--- config.mk ---
export PLATFORM = asap7
export DESIGN_NAME = alu_writeback_sequencer
export DESIGN_NICKNAME = d
export VERILOG_FILES = /design/src/rtl/alu_writeback_sequencer.sv
export SDC_FILE = /design/constraint.sdc
export NUM_CORES = 1
export LEC_CHECK = 0
export BUFFER_PORTS_ARGS = -buffer_cell BUFx2_ASAP7_75t_R
export CAP_MARGIN = 40
export CORE_ASPECT_RATIO = 0.75
export CORE_MARGIN = 0.5
export CORE_UTILIZATION = 53
export CORNER = TC
export CTS_BUF_LIST = BUFx8_ASAP7_75t_R BUFx16f_ASAP7_75t_R
export DETAILED_ROUTE_END_ITERATION = 7
export GPL_TIMING_DRIVEN = 0
export PLACE_DENSITY = 0.81
export SYNTH_ARGS = -nofsm -noshare
export SYNTH_HDL_FRONTEND = slang
export SYNTH_SLANG_ARGS = --single-unit
export TNS_END_PERCENT = 5
--- constraint.sdc ---
# times in ps, capacitances in fF
create_clock -name clk -period 255 [get_ports clk]
set_clock_uncertainty 5 [all_clocks]
set_input_delay 12.75 -clock clk [delete_from_list [all_inputs] [get_ports clk]]
set_output_delay 12.75 -clock clk [all_outputs]
set_load 2 [all_outputs]
--- src/rtl/alu_writeback_sequencer.sv ---
// alu_writeback_sequencer
//   Clocked write-back stage behind the adder and logic units. A start
//   request waits a programmable settle time, then captures the selected
//   result into register A or D, updates the Z/C/S flags and pulses done.
//
// Ports
//   clk, reset_n         rising-edge clock, async active-low reset
//   start                request a write-back (sampled only when idle)
//   dest_sel             0 = reg A, 1 = reg D (captured with start)
//   src_sel              0 = adder, 1 = logic unit (captured with start)
//   adder_out/carry      adder unit sum and carry-out
//   logic_out            logic unit result
//   reg_a, reg_d         destination registers
//   flag_z/c/s           flags from the last write-back
//   alu_bus, bus_en      selected result toward the data bus, 0 when bus_en low
//   busy, done           not-idle indicator, one-cycle completion pulse
module alu_writeback_sequencer #(
    parameter int SETTLE_CYCLES = 3,
    parameter int WIDTH         = 8
) (
    input  logic             clk,
    input  logic             reset_n,
    input  logic             start,
    input  logic             dest_sel,
    input  logic             src_sel,
    input  logic [WIDTH-1:0] adder_out,
    input  logic             adder_carry,
    input  logic [WIDTH-1:0] logic_out,
    output logic [WIDTH-1:0] reg_a,
    output logic [WIDTH-1:0] reg_d,
    output logic             flag_z,
    output logic             flag_c,
    output logic             flag_s,
    output logic [WIDTH-1:0] alu_bus,
    output logic             bus_en,
    output logic             busy,
    output logic             done
);

    typedef enum logic [1:0] {IDLE, SETTLE, LOAD, DONE} state_t;

    typedef struct packed {
        logic dest;
        logic src;
    } req_t;

    // A settle time of 0 behaves as 1 cycle.
    localparam int         SETTLE_EFF = (SETTLE_CYCLES < 1) ? 1 : SETTLE_CYCLES;
    localparam logic [3:0] CNT_INIT   = 4'(SETTLE_EFF - 1);

    state_t           state;
    req_t             req_q;
    logic [3:0]       cnt;
    logic [WIDTH-1:0] result;

    // Live inputs muxed by the latched source; the capture happens at the
    // LOAD exit edge so late input changes during SETTLE are honoured.
    assign result  = req_q.src ? logic_out : adder_out;
    assign alu_bus = bus_en ? result : '0;

    always_ff @(posedge clk or negedge reset_n) begin
        if (!reset_n) begin
            state  <= IDLE;
            req_q  <= '0;
            cnt    <= '0;
            reg_a  <= '0;
            reg_d  <= '0;
            flag_z <= 1'b0;
            flag_c <= 1'b0;
            flag_s <= 1'b0;
            bus_en <= 1'b0;
            busy   <= 1'b0;
            done   <= 1'b0;
        end else begin
            case (state)
                IDLE: begin
                    if (start) begin
                        req_q  <= '{dest: dest_sel, src: src_sel};
                        cnt    <= CNT_INIT;
                        state  <= SETTLE;
                        bus_en <= 1'b1;
                        busy   <= 1'b1;
                    end
                end
                SETTLE: begin
                    if (cnt == 4'd0) state <= LOAD;
                    else             cnt   <= cnt - 4'd1;
                end
                LOAD: begin
                    if (req_q.dest) reg_d <= result;
                    else            reg_a <= result;
                    flag_z <= (result == '0);
                    flag_s <= result[WIDTH-1];
                    // Carry only ever comes from the adder.
                    flag_c <= req_q.src ? 1'b0 : adder_carry;
                    state  <= DONE;
                    bus_en <= 1'b0;
                    done   <= 1'b1;
                end
                DONE: begin
                    // start seen here is dropped; it must be re-presented in IDLE.
                    done  <= 1'b0;
                    busy  <= 1'b0;
                    state <= IDLE;
                end
                default: begin
                    state  <= IDLE;
                    bus_en <= 1'b0;
                    busy   <= 1'b0;
                    done   <= 1'b0;
                end
            endcase
        end
    end

endmodule

==> impl_results.md, run 1 <==
* Core box area at roughly 43 sq um
* Power, Total at 0.9014 mW
* Rows at 21
* # nets final at 291
* Via count at approximately 1.9k
* CP top delay family: flip-flops
* Die area at 59.03 sq um
* WS Path Type: reg2out
* Yosys reg bits at 30
* Clock Sinks at 30
* Die H at around 6.8 um
* Worst min path class: in2async
* Drt wl/cell at 1.529 um
* Synthesized-area fraction occupied by adder cells at 0%
* Area delta synth->final at 37.18%
* Vias in the first global route at between 1.5k and 2k
* # DRC at 0
* Peak VDD IR at approximately 8600 uV
* Leak at about 23 nW
* Slowest cell delay on critical path at 79 ps
* CTS max path bufs at 2
* RSZ-0062 raised after global routing: true
* Main combinational cell family by area after synthesis: simple AND/OR/NAND/NOR gates
* Worst skew pair latency at between 40 and 50 ps
* Ratio of cells with drive above 1 in the final layout at 41.11%
* H-tree depth at 2
* CTS clock-pin slew for the worst setup and hold paths at 14 ps
* Critical path data arrival time at 250 ps
* Syn. warnings at 1
* Post-synthesis simple-gate area fraction at 22.42%
* Mean Syn Cell Area at 0.1405 sq um
* Max-slew violations at 0
* Post-route ant nets at 0
* Initial DRC Count at 33
* Via/cell ratio at around 6.0
* Fin Setup TNS at -60.00 ps
* Clock root buffer: BUFx8
* Post-Syn Instances at 168
* Status: complete, but fails checks
* Final number of setup-violating endpoints at 9
* CP Launch Type: flip-flop
* Worst-Margin Slew at 102.9 ps
* Worst-path maximum fanout at 8
* Post-synthesis sequential area ratio at 48.18%
* # IOs at 52
* GRT overflow at 0
* Pwr dens at 27830 nW/um^2
* Crit end category: output port
* Final core utilization at about three quarters
* DP Wirelength at 354.3 um
* Xor/xnor share of the synthesized area at 0%
* Complex-gate fraction of the synthesized area at about a fifth
* CTS tree: done
* Yosys cell types at 23
* Placed cell areas at 29.82 sq um
* Critical path cell sequence: BUFx6f > BUFx6f > AND2x4 > AOI21x1 > NOR2x1 > BUFx3
* Critical Path RT at ~240 ps
* Die Wd at 8.706 um
* Diode count at 0
* IO Port Bufs at between 50 and 60
* Starting Density at 54.68%
* Total of max-cap violations at 0
* Total wire length at approximately 480 um
* Slowest cell on the critical path: DFFASRHQNx1
* Placer's final routability congestion estimate at 0.4961
* GRT Resource Usage Total at 10.83%
* Crit path time final at 268.2 ps
* Final hold viol count at 0
* Largest net degree at the start of global routing at 25
* CTS Buf Count at 5
* Detailed Routing Iterations Pass 1 at 3
* CP most frequent cell: BUFx6f
* Final worst path period share at 105.2%
* Final worst slack at -13.18 ps
* Synthesized area at 23.61 sq um
* First-pass GRT wire length at 774 um
* Achievable Freq at around 3700 MHz
* Max-slew headroom at between 60% and 70%
* Final instance area at 32.38 sq um
* Critical path buffers and inverters at 3
* Violated checks: negative setup slack
==> registers in the layout (all words and copies together), names as in the netlist <==
register,flops
bus_en,1
busy,1
cnt,4
done,1
flag_c,1
flag_s,1
flag_z,1
reg_a,8
reg_d,8
req_q,2
state,2
==> kinds of logic after synthesis <==
group,count (synthesis)
DFF,30
and+or+nand+nor,57
AOI/OAI and AO/OA,43
other,1
buffers and inverters,37
==> metrics by stage <==
stage,worst slack [ps],std cells,hold WS (ps)
final,-13.18,312,7.321
after global routing,-18.03,312,9.835
after floorplan,22.67,197,-13.41
after global placement,7.453,290,32.39
after detailed placement,5.574,290,32.44
after CTS,-11.76,312,8.087
==> report_power, final <==
part           internal [mW]  switching (mW)
sequential             0.231          0.0515
clock                 0.0812          0.0493
combinational          0.235           0.253
==> Yosys cell counts <==
cell type | instances | share of area [%]
AND2x2 | 13 | 4.8
AND3x1 | 15 | 5.6
AND4x1 | 1 | 0.43
AO21x1 | 10 | 3.7
AOI21x1 | 20 | 9.9
BUFx2 | 1 | 0.31
BUFx3 | 3 | 1.1
BUFx6f | 4 | 2.5
DFFASRHQNx1 | 30 | 48
INVx1 | 25 | 4.6
INVx2 | 3 | 0.74
INVx3 | 1 | 0.31
NAND2x1 | 9 | 3.3
NOR2x1 | 8 | 3.0
NOR3x1 | 3 | 2.0
OA21x2 | 10 | 4.3
OAI21x1 | 1 | 0.49
OAI22x1 | 2 | 1.2
OR2x2 | 2 | 0.74
OR3x1 | 3 | 1.1
OR4x1 | 1 | 0.43
OR5x1 | 2 | 0.99
TIEHIx1 | 1 | 0.19
==> placed cells by master (no fill, tap or decap), types with 3 or more instances in the layout <==
cell type    netlist  final
INVx1             25     26
AO21x1            10      8
TIEHIx1            1     30
DFFASRHQNx1       30     30
OR3x1              3      3
BUFx6f             4      5
NOR3x1             3      3
AND2x2            13     11
BUFx2              1     54
BUFx3              3     14
AND3x1            15     15
INVx2              3      3
NOR2x1             8      8
AOI21x1           20     20
BUFx8              0      6
NAND2x1            9      9
OA21x2            10     10
==> cell type report <==
type / count / area [sq um]
plain buffers: 8 / 0.9185
clock buffers: 6 / 1.050
clock inverters: 2 / 0.1021
fillers: 239 / 10.79
inverters: 29 / 1.356
multi-input cells: 100 / 10.07
flip-flops and latches: 30 / 11.37
well taps: 42 / 1.225
tie cells: 30 / 1.312
repair buffers: 65 / 4.972
==> per-layer routing <==
| metal | vias to the layer above | share of wire [%] | track usage, % | wire length [um] |
|---|---|---|---|---|
| M1 | 713 | - | - | - |
| M6 | 0 | 0 | 0 | 0 |
| M2 | 975 | 37 | 25.48 | 177 |
| M4 | 36 | 12 | 3.482 | 58 |
| M5 | 0 | 3.8 | 4.117 | 18 |
| M3 | 149 | 47 | 20.55 | 223 |
| M7 | - | 0 | 0 | 0 |
==> timing repair <==
item                                    in CTS  in global routing
endpoints found under the hold margin       34                  0
hold buffers                                 9                  0
endpoints found under the setup margin       3                  9
setup buffers                                5                  0
pin swaps                                    0                  0
gates resized for setup                     11                  3
==> worst min-delay path, stage by stage <==
cell and delay [ps]:
BUFx2 13, BUFx2 16, BUFx2 51
==> worst paths after layout <==
path                         endpoint  depth (start not counted)     start  slack [ps]
hold / removal               reg_d[3]                          3   reset_n           7
setup / recovery           alu_bus[5]                          6  req_q[0]         -13
max in group asynchronous      cnt[2]                          4   reset_n         167
setup reg to reg               flag_z                          6  req_q[0]          -6
hold reg to reg              reg_d[5]                          1  reg_d[5]          53
min in group clk               bus_en                          4     start           8
No activity file was read; power rests on OpenSTA's default activity.
==> inputs of run 2 (changes only) <==
--- a/config.mk
+++ b/config.mk
@@ -7,14 +7,17 @@
 export LEC_CHECK = 0
 export BUFFER_PORTS_ARGS = -buffer_cell BUFx2_ASAP7_75t_R
 export CAP_MARGIN = 40
+export CELL_PAD_IN_SITES_DETAIL_PLACEMENT = 1
+export CELL_PAD_IN_SITES_GLOBAL_PLACEMENT = 1
 export CORE_ASPECT_RATIO = 0.75
 export CORE_MARGIN = 0.5
-export CORE_UTILIZATION = 53
+export CORE_UTILIZATION = 41
 export CORNER = TC
 export CTS_BUF_LIST = BUFx8_ASAP7_75t_R BUFx16f_ASAP7_75t_R
 export DETAILED_ROUTE_END_ITERATION = 7
+export GPL_ROUTABILITY_DRIVEN = 0
 export GPL_TIMING_DRIVEN = 0
-export PLACE_DENSITY = 0.81
+export PLACE_DENSITY_LB_ADDON = 0.1
 export SYNTH_ARGS = -nofsm -noshare
 export SYNTH_HDL_FRONTEND = slang
 export SYNTH_SLANG_ARGS = --single-unit
==> run 2 against run 1 <==
The run ends with negative hold slack, negative setup slack unresolved. Wire length grew 11%. Combinational power increased by 5.5%. Clock-buffer cell count unchanged. Cell count up 1.9%. Setup slack gained 10 ps. Sequential power about the same. Utilization decreased by 16 points. Clock power about the same. Sequential share of layout area is 0.70 points lower. Register-to-register slack improved by 11 ps. Largest cell class unchanged. Final area is 2.0% higher. Non-clock buffer count rose by 1. Highest routed layer unchanged. Critical path type unchanged.
==> impl_results.md, run 2 (same netlist as run 1, synthesis figures left out) <==
* Finished Layout Cells at 318 (was 312)
* Achievable Freq at 3873 MHz (was 3729 MHz)
* Final worst path period share at 101.3% (was 105.2%)
* Max-slew headroom at 57.25% (was 67.85%)
* Worst setup path start: req_q[0] (unchanged)
* Die H at 7.571 um (was 6.780 um)
* Final worst slack at -3.229 ps (was -13.18 ps)
* Die area at 73.90 sq um (was 59.03 sq um)
* Pre-CTS WS at 4.612 ps (was 5.574 ps)
* R2r worst-path depth at 6 (unchanged)
* Post-route ant nets at 0 (unchanged)
* GRT overflow at 0 (unchanged)
* Commonest non-fill, non-tap cell in the layout: BUFx2 (unchanged)
* CP endpoint: alu_bus[2] (was alu_bus[5])
* CTS max path bufs at 2 (unchanged)
* H-tree depth at 2 (unchanged)
* Final instance area at 33.04 sq um (was 32.38 sq um)
* # nets final at 292 (was 291)
* Diode count at 0 (unchanged)
* Largest net degree at the start of global routing at 31 (was 25)
* Placed insts at 296 (was 290)
* Clock Sinks at 30 (unchanged)
* # IOs at 52 (unchanged)
* Via/cell ratio at 5.799 (was 6.003)
* Most frequent cells in the layout: BUFx2, DFFASRHQNx1, TIEHIx1 (unchanged)
* Die Wd at 9.761 um (was 8.706 um)
* Slowest cell on the critical path: DFFASRHQNx1 (unchanged)
* First-pass GRT wire length at 851 um (was 774 um)
* Core box area at 56.34 sq um (was 43.17 sq um)
* Critical path cell sequence: BUFx6f > BUFx12f > AND2x4 > AOI21x1 > NOR2x1 > BUFx3 (was BUFx6f > BUFx6f > AND2x4 > AOI21x1 > NOR2x1 > BUFx3)
* Clock root buffer: BUFx8 (unchanged)
* Critical Path RT at 237 ps (about the same)
* Detailed Routing Iterations Pass 1 at 2 (was 3)
* Worst reg2reg startpoint: req_q[0] (unchanged)
* Max-slew violations at 0 (unchanged)
* Ratio of cells with drive above 1 in the final layout at 41.48% (was 41.11%)
* R2R Path End: flag_z (unchanged)
* Status: complete, but fails checks (unchanged)
* Total wire length at 531 um (was 477 um)
* Final hold viol count at 8 (was 0)
* Leak at 24.06 nW (was 23.18 nW)
* Worst min path class: in2async (unchanged)
* Area delta synth->final at 39.96% (was 37.18%)
* # DRC at 0 (unchanged)
* IO Port Bufs at 51 (unchanged)
* Crit end category: output port (unchanged)
* CP Launch Type: flip-flop (unchanged)
* GRT Resource Usage Total at 9.372% (was 10.83%)
* WL M3 at 237 um (was 223 um)
* CTS tree: done (unchanged)
* Worst skew pair latency at 46 ps (about the same)
* Total of max-cap violations at 0 (unchanged)
* CTS clock-pin slew for the worst setup and hold paths at 14 ps (about the same)
* Wl on M2 at 235 um (was 177 um)
* CTS Buf Count at 5 (unchanged)
* Largest regs: reg_a: 8 flops, reg_d: 8 flops, cnt: 4 flops (unchanged)
* Critical path data arrival time at 240 ps (was 250 ps)
* Violated checks: negative hold slack, negative setup slack (was negative setup slack)
* Final number of setup-violating endpoints at 5 (was 9)
* Via count at 1844 (was 1873)
* RSZ-0062 raised after global routing: true (unchanged)
* Starting Density at 41.90% (was 54.68%)
* Critical path buffers and inverters at 3 (unchanged)
* Pwr dens at 28080 nW/um^2 (was 27830 nW/um^2)
* Worst-path maximum fanout at 5 (was 8)
* M4 Wirelength at 44 um (was 58 um)
* Peak VDD IR at 5705 uV (was 8551 uV)
* WS Path Type: reg2out (unchanged)
* CP top delay family: flip-flops (unchanged)
* Slowest cell delay on critical path at 73 ps (was 79 ps)
* Worst-Margin Slew at 136.8 ps (was 102.9 ps)
* Stages on the worst setup path at 6 (unchanged)
* Final core utilization at 58.64% (was 75.01%)
* Placed cell areas at 29.99 sq um (was 29.82 sq um)
* Crit path time final at 258.2 ps (was 268.2 ps)
* R2R setup slack at 4 ps (was -6 ps)
* DP Wirelength at 382.5 um (was 354.3 um)
* Drt wl/cell at 1.670 um (was 1.529 um)
* Hold WS at -3.236 ps (was 7.321 ps)
* Initial DRC Count at 10 (was 33)
* Vias in the first global route at 1789 (was 1733)
* Rows at 24 (was 21)
[run 2: worst min-delay path by stage]
stage	from	end	slack, ps	cells past startpoint
floorplan	reset_n	bus_en	-13	0
global placement	src_sel	req_q[0]	33	2
detailed placement	src_sel	req_q[0]	33	2
CTS	dest_sel	req_q[1]	0.3	3
global route	dest_sel	req_q[1]	0.2	3
finish	reset_n	busy	-3	2
[run 2: power breakdown]
group,switching (mW),internal [mW]
sequential,0.0497,0.231
combinational,0.260,0.255
clock,0.0508,0.0811
total,0.361,0.567
[run 2: layout make-up]
cell class	count	area [sq um]
multi-input combinational	100	10.25
sequential	30	11.37
clock buffer	6	1.050
inverter	29	1.341
fill	442	23.30
clock inverter	1	0.07290
tie	30	1.312
buffer	8	0.9185
tap	48	1.400
timing repair buffer	66	5.322
[run 2: metrics by stage]
| step | setup TNS (ps) | total power, mW |
|---|---|---|
| after floorplan | 0 | 0.6248 |
| after global placement | 0 | 0.7367 |
| after detailed placement | 0 | 0.7420 |
| after CTS | -12.69 | 0.9115 |
| after global routing | -41.97 | 0.9636 |
| final | -12.72 | 0.9277 |
[run 2: what timing repair did]
| action | 4_1_cts | 5_1_grt |
|---|---|---|
| pin swaps | 0 | 2 |
| hold buffers | 6 | 0 |
| gates resized for setup | 7 | 9 |
| setup endpoints to repair | 3 | 7 |
| setup buffers | 9 | 0 |
| endpoints found under the hold margin | 34 | 0 |
[run 2: layer usage]
metal / vias up / GRT usage, % / part of all wire (%)
M1: 714 / - / -
M2: 985 / 22.86 / 44
M3: 116 / 16.52 / 45
M4: 29 / 3.624 / 8.3
M5: 0 / 3.163 / 2.8
M6: 0 / 0 / 0
M7: - / 0 / 0
==> inputs of run 3 (changes only) <==
--- a/config.mk
+++ b/config.mk
@@ -11,7 +11,7 @@
 export CELL_PAD_IN_SITES_GLOBAL_PLACEMENT = 1
 export CORE_ASPECT_RATIO = 0.75
 export CORE_MARGIN = 0.5
-export CORE_UTILIZATION = 41
+export CORE_UTILIZATION = 37
 export CORNER = TC
 export CTS_BUF_LIST = BUFx8_ASAP7_75t_R BUFx16f_ASAP7_75t_R
 export DETAILED_ROUTE_END_ITERATION = 7
==> constraint.sdc (replaced) <==
# times in ps, capacitances in fF
create_clock -name clk -period 210 [get_ports clk]
set_clock_uncertainty 5 [all_clocks]
set_input_delay 10.5 -clock clk [delete_from_list [all_inputs] [get_ports clk]]
set_output_delay 10.5 -clock clk [all_outputs]
set_load 2 [all_outputs]
==> run 3 against run 2 <==
The flow finishes with violations (negative setup slack). Setup slack worse by 48 ps. Clock-buffer cell count stayed put. Non-clock buffer count stayed put. Sequential share of layout area hardly changed. Combinational power is 20% higher. Final area hardly changed. Critical path depth is 1 lower. Die area is 9.5% higher.
==> impl_results.md, run 3 (same netlist as run 1, synthesis figures left out) <==
* # IOs at 52 (unchanged)
* Diode count at 0 (unchanged)
* M4 Usage GRT at 3.060% (was 3.624%)
* Fillers at 479 (was 442)
* Status: complete, but fails checks (unchanged)
* Leak at 24.00 nW (was 24.06 nW)
* CP Launch Type: flip-flop (unchanged)
* Max-slew headroom at 66.98% (was 57.25%)
* Clock Sinks at 30 (unchanged)
* Commonest non-fill, non-tap cell in the layout: BUFx2 (unchanged)
* Via count at 1835 (was 1844)
* Achievable Freq at approximately 3800 MHz
* Ratio of cells with drive above 1 in the final layout at 42.01% (was 41.48%)
* GRT Resource Usage Total at 8.467% (was 9.372%)
* Worst min path class: in2async (unchanged)
* Placed cell areas at 30.05 sq um (was 29.99 sq um)
* Rows at 25 (was 24)
* Area delta synth->final at 40.02% (was 39.96%)
* # DRC at 0 (unchanged)
* Crit path time final at 261.1 ps
* Critical Path RT at 195 ps (was 237 ps)
* Worst-Margin Slew at 105.7 ps (was 136.8 ps)
* Worst-path maximum fanout at 5 (unchanged)
* Final hold viol count at 0 (was 8)
* Largest regs: reg_a: 8 flops, reg_d: 8 flops, cnt: 4 flops (unchanged)
* Critical path data arrival time at 246 ps (was 240 ps)
* DP Wirelength at 392.3 um (was 382.5 um)
* Die Wd at 10.22 um (was 9.761 um)
* CTS tree: done (unchanged)
* Peak VDD IR at 7606 uV (was 5705 uV)
* Via/cell ratio at 5.752 (was 5.799)
* Initial DRC Count at 34 (was 10)
* Final worst slack at -51.10 ps (was -3.229 ps)
* Clock root buffer: BUFx8 (unchanged)
* Most frequent cells in the layout: BUFx2, DFFASRHQNx1, TIEHIx1 (unchanged)
* Worst skew pair latency at 46 ps (about the same)
* Total wire length at 509 um (was 531 um)
* CTS Buf Count at 5 (unchanged)
* Post-route ant nets at 0 (unchanged)
* Starting Density at 38.09% (was 41.90%)
* Vias in the first global route at 1780 (was 1789)
* Gr busiest metal: M2 (unchanged)
* WS Path Type: reg2out (unchanged)
* Drt wl/cell at 1.596 um (was 1.670 um)
* Violated checks: negative setup slack (was negative hold slack, negative setup slack)
* Die H at 7.917 um (was 7.571 um)
* Pre-CTS WS at -33.65 ps (was 4.612 ps)
* Finished Layout Cells at 319 (was 318)
* Detailed Routing Iterations Pass 1 at 2 (unchanged)
* Die area at 80.93 sq um (was 73.90 sq um)
* RSZ-0062 raised after global routing: true (unchanged)
* Final number of setup-violating endpoints at 24 (was 5)
* First-pass GRT wire length at 824 um (was 851 um)
* GRT overflow at 0 (unchanged)
* Final instance area at 33.05 sq um (was 33.04 sq um)
* Core box area at 61.97 sq um (was 56.34 sq um)
* CTS max path bufs at 2 (unchanged)
* Total of max-cap violations at 0 (unchanged)
* Max-slew violations at 0 (unchanged)
* Placed insts at 298 (was 296)
* M2 layer usage reported by global route at 20.85% (was 22.86%)
* Final core utilization at 53.34% (was 58.64%)
* # nets final at 292 (unchanged)
* H-tree depth at 2 (unchanged)
* Largest net degree at the start of global routing at 26 (was 31)
* IO Port Bufs at 51 (unchanged)
* Global routing M3 resource utilization at 15.09% (was 16.52%)
* Crit end category: output port (unchanged)
* Pwr dens at 33800 nW/um^2 (was 28080 nW/um^2)
* CTS clock-pin slew for the worst setup and hold paths at 13 ps (was 14 ps)
* Final worst path period share at 124.3%
-- run 3: cell count changes in the layout (fill, tap and decap cells not counted), moves of 2 or more --
cell | before | now
AND2x2 | 8 | 10
AND2x4 | 5 | 3
BUFx2 | 52 | 54
INVx2 | 3 | 1
NAND2x1 | 9 | 6
NAND2x2 | 0 | 3
-- run 3: per-stage QoR --
step                      hold slack (ps)  TNS (ps)  total power [mW]
after CTS                           6.985    -520.9             1.108
after global placement              30.49    -281.3            0.8990
after global routing                8.621    -694.8             1.160
after floorplan                    -15.66    -80.53            0.7587
after detailed placement            30.46    -301.7            0.9043
final                               6.822    -535.5             1.117
-- run 3: layout make-up --
cell class | count | area [sq um] | area share (%)
multi-input cells | 100 | 10.29 | 31.14
plain buffers | 8 | 1.152 | 3.485
clock buffers | 6 | 1.050 | 3.176
inverters | 29 | 1.414 | 4.279
tie cells | 30 | 1.312 | 3.970
flip-flops and latches | 30 | 11.37 | 34.41
well taps | 50 | 1.458 | 4.411
repair buffers | 66 | 5.001 | 15.13
-- run 3: worst paths after layout --
check / start / end / slack [ps] / cells past startpoint
worst max-delay path: req_q[0] / alu_bus[6] / -51 / 5
worst min-delay path: reset_n / flag_s / 7 / 3
worst max register to register: req_q[0] / flag_z / -45 / 6
worst min register to register: reg_d[4] / reg_d[4] / 53 / 1
max in group asynchronous: reset_n / req_q[0] / 123 / 4
min in group clk: start / bus_en / 8 / 4
-- run 3: what timing repair did --
| action | in CTS | in global routing |
|---|---|---|
| pin swaps | 5 | 2 |
| endpoints found under the setup margin | 24 | 29 |
| resized for setup | 18 | 6 |
| hold buffers | 9 | 0 |
| gates cloned | 1 | 0 |
| setup buffers | 4 | 1 |
| endpoints found under the hold margin | 34 | 0 |
-- run 3: power by group --
part	internal, mW	switching, mW	total, mW
clock network	0.0966	0.0566	0.153
logic	0.301	0.315	0.616
registers	0.281	0.0669	0.348
-- run 3: layer usage --
metal,wire length (um),share of wire [%]
M3,228,45
M7,0,0
M2,219,43
M5,18,3.5
M4,44,8.6
M6,0,0
-- run 3: critical path: stages (launching register included) --
cell         delay (ps)
DFFASRHQNx1          81
BUFx6f               31
AND2x4               18
AO21x2               28
AND2x2               21
BUFx3                18
